[src/rtl/slurm32_cpu_registers.sv]
// Operand register file: two registered read ports with write-to-read bypass,
// one write port, and a combinational debug read port. r0 reads as zero.
module slurm32_cpu_registers #(
  parameter int unsigned REG_COUNT = 32,
  parameter int unsigned DATA_BITS = 32
) (
  input  logic                 CLK,
  input  logic                 RSTb,
  input  logic                 stall,
  input  logic [7:0]           regA_sel,
  input  logic [7:0]           regB_sel,
  input  logic [7:0]           regIn_sel,
  input  logic [DATA_BITS-1:0] regIn_data,
  input  logic                 regIn_wr,
  output logic [DATA_BITS-1:0] regA_out,
  output logic [DATA_BITS-1:0] regB_out,
  input  logic [7:0]           dbg_sel,
  output logic [DATA_BITS-1:0] dbg_data
);

  localparam int unsigned IdxW     = (REG_COUNT > 1) ? $clog2(REG_COUNT) : 1;
  localparam logic [8:0]  SelLimit = 9'(REG_COUNT);

  logic [DATA_BITS-1:0] regs_q [REG_COUNT];
  logic [DATA_BITS-1:0] rd_a, rd_b;
  logic                 wr_en;

  // All eight select bits take part, so aliases such as 8'h21 are rejected.
  function automatic logic sel_valid(input logic [7:0] sel);
    return (sel != 8'd0) && ({1'b0, sel} < SelLimit);
  endfunction

  assign wr_en = regIn_wr && sel_valid(regIn_sel);

  always_comb begin
    rd_a = '0;
    if (sel_valid(regA_sel)) begin
      if (regIn_wr && (regIn_sel == regA_sel)) rd_a = regIn_data;
      else                                     rd_a = regs_q[regA_sel[IdxW-1:0]];
    end
  end

  always_comb begin
    rd_b = '0;
    if (sel_valid(regB_sel)) begin
      if (regIn_wr && (regIn_sel == regB_sel)) rd_b = regIn_data;
      else                                     rd_b = regs_q[regB_sel[IdxW-1:0]];
    end
  end

  // Debug port sees array contents only; an in-flight write is not visible.
  always_comb begin
    dbg_data = '0;
    if (sel_valid(dbg_sel)) dbg_data = regs_q[dbg_sel[IdxW-1:0]];
  end

  // Writes proceed regardless of stall.
  always_ff @(posedge CLK or negedge RSTb) begin
    if (!RSTb) begin
      for (int i = 0; i < int'(REG_COUNT); i++) regs_q[i] <= '0;
    end else if (wr_en) begin
      regs_q[regIn_sel[IdxW-1:0]] <= regIn_data;
    end
  end

  always_ff @(posedge CLK or negedge RSTb) begin
    if (!RSTb) begin
      regA_out <= '0;
      regB_out <= '0;
    end else if (!stall) begin
      regA_out <= rd_a;
      regB_out <= rd_b;
    end
  end

endmodule

[config.mk]
export PLATFORM = asap7
export DESIGN_NAME = slurm32_cpu_registers
export DESIGN_NICKNAME = d
export VERILOG_FILES = /design/src/rtl/slurm32_cpu_registers.sv
export SDC_FILE = /design/constraint.sdc
export NUM_CORES = 2
export LEC_CHECK = 0
export BUFFER_PORTS_ARGS = -buffer_cell BUFx2_ASAP7_75t_R
export CAP_MARGIN = 15
export CORE_MARGIN = 1
export CORE_UTILIZATION = 69
export CORNER = TC
export CTS_CLUSTER_DIAMETER = 8
export DETAILED_ROUTE_END_ITERATION = 16
export GPL_TIMING_DRIVEN = 0
export MAX_ROUTING_LAYER = M5
export PLACE_DENSITY = 0.88
export SYNTH_ARGS = -nofsm -noshare
export SYNTH_HDL_FRONTEND = slang
export SYNTH_SLANG_ARGS = --single-unit
[constraint.sdc]
# times in ps, capacitances in fF
create_clock -name CLK -period 550 [get_ports CLK]
set_input_delay 55 -clock CLK [delete_from_list [all_inputs] [get_ports CLK]]
set_output_delay 55 -clock CLK [all_outputs]
set_load 0.5 [all_outputs]
==> parameters.txt <==
Parameter                              Value

Route
  Vias    146000
  Wire length after detailed routing    slightly below 80 mm
  Avg WL per Cell    roughly 7.3 um
  Antenna violation net count after detailed routing    0
  DRT iter0 DRCs    between 15000 and 20000
  Number of iterations in the first detailed-routing pass    17
  Number of vias per cell    between 10 and 15
  Drt drc    roughly 300

Cells and area
  Most used cells in the layout excluding fill and tap cells    1354 x NAND2x1, 1352 x OA211x2, 1220 x AO21x1
  Fraction of layout cells with a size suffix above 1    0.270
  Number of diodes added for antenna fixing    0
  Most frequent standard cell in the layout excluding fill and tap cells    NAND2x1
  Synth-to-Final Area Change    9.83%
  Non-filler instance count after layout    10800
  Post-layout nets    10500
  Filler cell count    roughly 7000

Timing
  Final critical-path setup slack    -37.7 ps
  Count of final max-slew check failures    36
  Max frequency    between 1.5 and 2 GHz
  Least-Margin Pin Slew    about 330 ps
  Worst rel slew slack    -0.0298
  Final hold violations    0
  Setup repair after global routing missed its margin    false
  Period Utilization, post-route    1.07
  Worst slack on hold paths    approximately 2.2 ps
  Shortest period the worst path allows    approximately 590 ps
  Clock Skew    22.7 ps
  Count of final setup violators    between 100 and 150

Logic synthesis
  Area fraction in compound gates after synthesis    0.271
  Mean area per synthesized cell    approximately 0.12 sq um
  Simple-Gate Fraction of Synth Area    0.276
  Combinational family with the most area after synthesis    simple AND/OR/NAND/NOR gates
  Adder and majority gate portion of the synthesized area    0
  Flop and latch count out of synthesis    about 1100
  Yosys synthesis warning count    1
  Proportion of register bits with asynchronous set or reset after synthesis    1.00
  Synth Instances    slightly above 9000
  Post-Synthesis Cell Area    approximately 1100 sq um
  Post-synthesis xor/xnor area fraction    0.00158
  Sequential element share of the synthesized area    0.360
  Number of distinct library cells after synthesis    34
  Top flip-flop cell by instance count after synthesis    DFFASRHQNx1

Critical path
  Crit-path max FO    10
  Most frequent cell on the critical path    BUFx2
  Endpoint type of the worst setup path    primary output
  Maximum cell stage delay along the critical path    around 80 ps
  Standard cell with the maximum stage delay on the critical path    BUFx2
  Required time of the critical path    between 400 and 500 ps
  Startpoint-to-endpoint class of the critical path    input pin to primary output
  CP Launch Type    input pin
  Critical Path, Cell by Cell    BUFx2, BUFx2, BUFx2, BUFx2, BUFx2, OR3x1, AND3x1, OR3x1, AND3x1, BUFx2
  Endpoint arrival time on the critical path    around 530 ps

CTS
  Clock latency reported for the late side of the worst-skew pair    ~130 ps
  CTS Root Cell    BUFx8
  Number of post-CTS setup repair buffers    0
  Clock-pin slew on the worst setup and hold paths    between 20 and 25 ps
  Max Buffers Root-to-Sink    3
  Deepest level of the CTS H-tree    3
  Total CTS buffers    about 70
  CTS sink count    roughly 1100
  TritonCTS clock tree    built

Floorplanning
  Row count    148
  Vertical die dimension    between 40 and 50 um
  Effective utilization at floorplan    0.694
  Placeable core region    1600 sq um
  Top-level I/O count    164
  Die X    roughly 42 um
  Area of the die    roughly 1800 sq um

Pwr
  Clock power frac    0.305
  PwrDens    between 5000 and 6000 nW/um^2
  Sequential share of power    0.386
  NetSw    approximately 0.0027 W
  Cell Int Power    between 0.004 and 0.005 W
  Worst vdd rail ir drop    between 3 and 4 mV
  Comb power frac    0.309
  Switching share of total power    0.396
  Tot Pwr    approximately 0.0067 W
  Total leakage power    ~900 nW

Global route
  All-layer global routing usage    0.652
  Largest net degree at the start of global routing    about 110
  Via count of the first global-routing pass    between 100k and 150k
  First-pass GRT wire length    about 96 mm
  Overflow left after global routing    0

Run
  Max-cap check violation count    0

Place
  Final weighted congestion in routability-driven placement    between 1 and 1.5
  Final HPWL DP    roughly 53 mm
  Port buffer count    158
  Pre-CTS WS    around 30 ps
  Post-placement cell count    around 11000

Worst hold path
  Worst min path class    input pin to asynchronous set/reset pin

Run status
  Result of the run    finished, violations left
  Violations in the final reports    design-rule violations, max-slew violations, negative setup slack
[power groups by stage]
stage / registers, W / logic (W) / clock network [W]
floorplan: 0.00250 / 0.00127 / 0
global placement: 0.00271 / 0.00176 / 0
detailed placement: 0.00259 / 0.00180 / 0
CTS: 0.00255 / 0.00182 / 0.00197
global route: 0.00257 / 0.00195 / 0.00204
finish: 0.00259 / 0.00207 / 0.00204
[critical path: cells and delay by family]
| kind | cells | cell delay, ps |
|---|---|---|
| buffers and inverters | 6 | 312 |
| AND/OR/NAND/NOR | 4 | 135 |
[cell type report]
cell class,instances,area (sq um),area share
Clock inverter,40,8.70,0.00712
Multi-Input combinational cell,6371,611,0.500
Tap cell,371,10.8,0.00885
Inverter,692,30.3,0.0248
Timing Repair Buffer,201,18.8,0.0153
Buffer,946,71.9,0.0588
Tie cell,1056,46.2,0.0378
Clock buffer,91,25.0,0.0204
Sequential cell,1056,400,0.327
[what timing repair did]
item | CTS | global route
hold endpoints to repair | 182 | 1
endpoints found under the setup margin | 0 | 5
gates resized for setup | 0 | 2
hold buffers | 31 | 1
[layer usage]
metal	wire length [um]	vias up	global-route usage	part of all wire
M1	-	32900	-	-
M2	14500	68600	0.756	0.18
M3	25800	30600	0.745	0.33
M4	23100	14100	0.589	0.29
M5	15900	0	0.483	0.20
M6	0	0	-	0
M7	0	-	-	0
[logic make-up after synthesis]
logic type	Yosys count
and+or+nand+nor	3490
AOI/OAI and AO/OA	2870
buffers and inverters	1638
DFF	1056
xor gates and xnor gates	11
other	1
[final timing paths]
check | from | endpoint | slack, ps | cells after the start
min | RSTb | regs_q[728]$_DFFE_PN0P_ | 2 | 5
min in group CLK | regIn_data[7] | regs_q[7]$_DFFE_PN0P_ | 11 | 3
max reg2reg | regs_q[622]$_DFFE_PN0P_ | regA_out[14]$_DFFE_PN0N_ | 149 | 7
max | dbg_sel[1] | dbg_data[13] | -38 | 10
min reg2reg | regB_out[15]$_DFFE_PN0N_ | regB_out[15]$_DFFE_PN0N_ | 70 | 2
max in group asynchronous | RSTb | regs_q[206]$_DFFE_PN0P_ | -17 | 9
[synthesized netlist by cell type (6+ instances only)]
cell	count	share of area
BUFx6f	14	0.0018
AND4x1	38	0.0035
OR4x1	52	0.0048
OA21x2	101	0.0093
AO22x1	7	0.00083
OR3x1	651	0.051
OAI22x1	27	0.0035
AO21x1	1220	0.096
BUFx2	824	0.054
OAI21x1	6	0.00063
AO32x1	36	0.0038
BUFx3	104	0.0082
AND5x1	6	0.00063
AO221x1	108	0.014
OA33x2	6	0.00079
NOR2x1	1067	0.084
DFFASRHQNx1	1056	0.36
XNOR2x2	6	0.00086
INVx1	692	0.027
OR2x2	31	0.0024
AND3x1	253	0.020
NAND2x1	1354	0.11
OA211x2	1352	0.14
AND2x2	36	0.0028
[registers in the layout, summed over array words and instances (netlist names)]
register  count
regs_q      992
regA_out     32
regB_out     32
[metrics by stage]
stage                     utilization  setup TNS, ps  cell area, sq um
after floorplan                     -              0              1160
after global placement          0.737       -1423350              1180
after detailed placement        0.740              0              1190
after CTS                       0.763              0              1220
after global routing            0.763              0              1220
final                           0.763          -1518              1220
(Power assumes the default switching activity.)
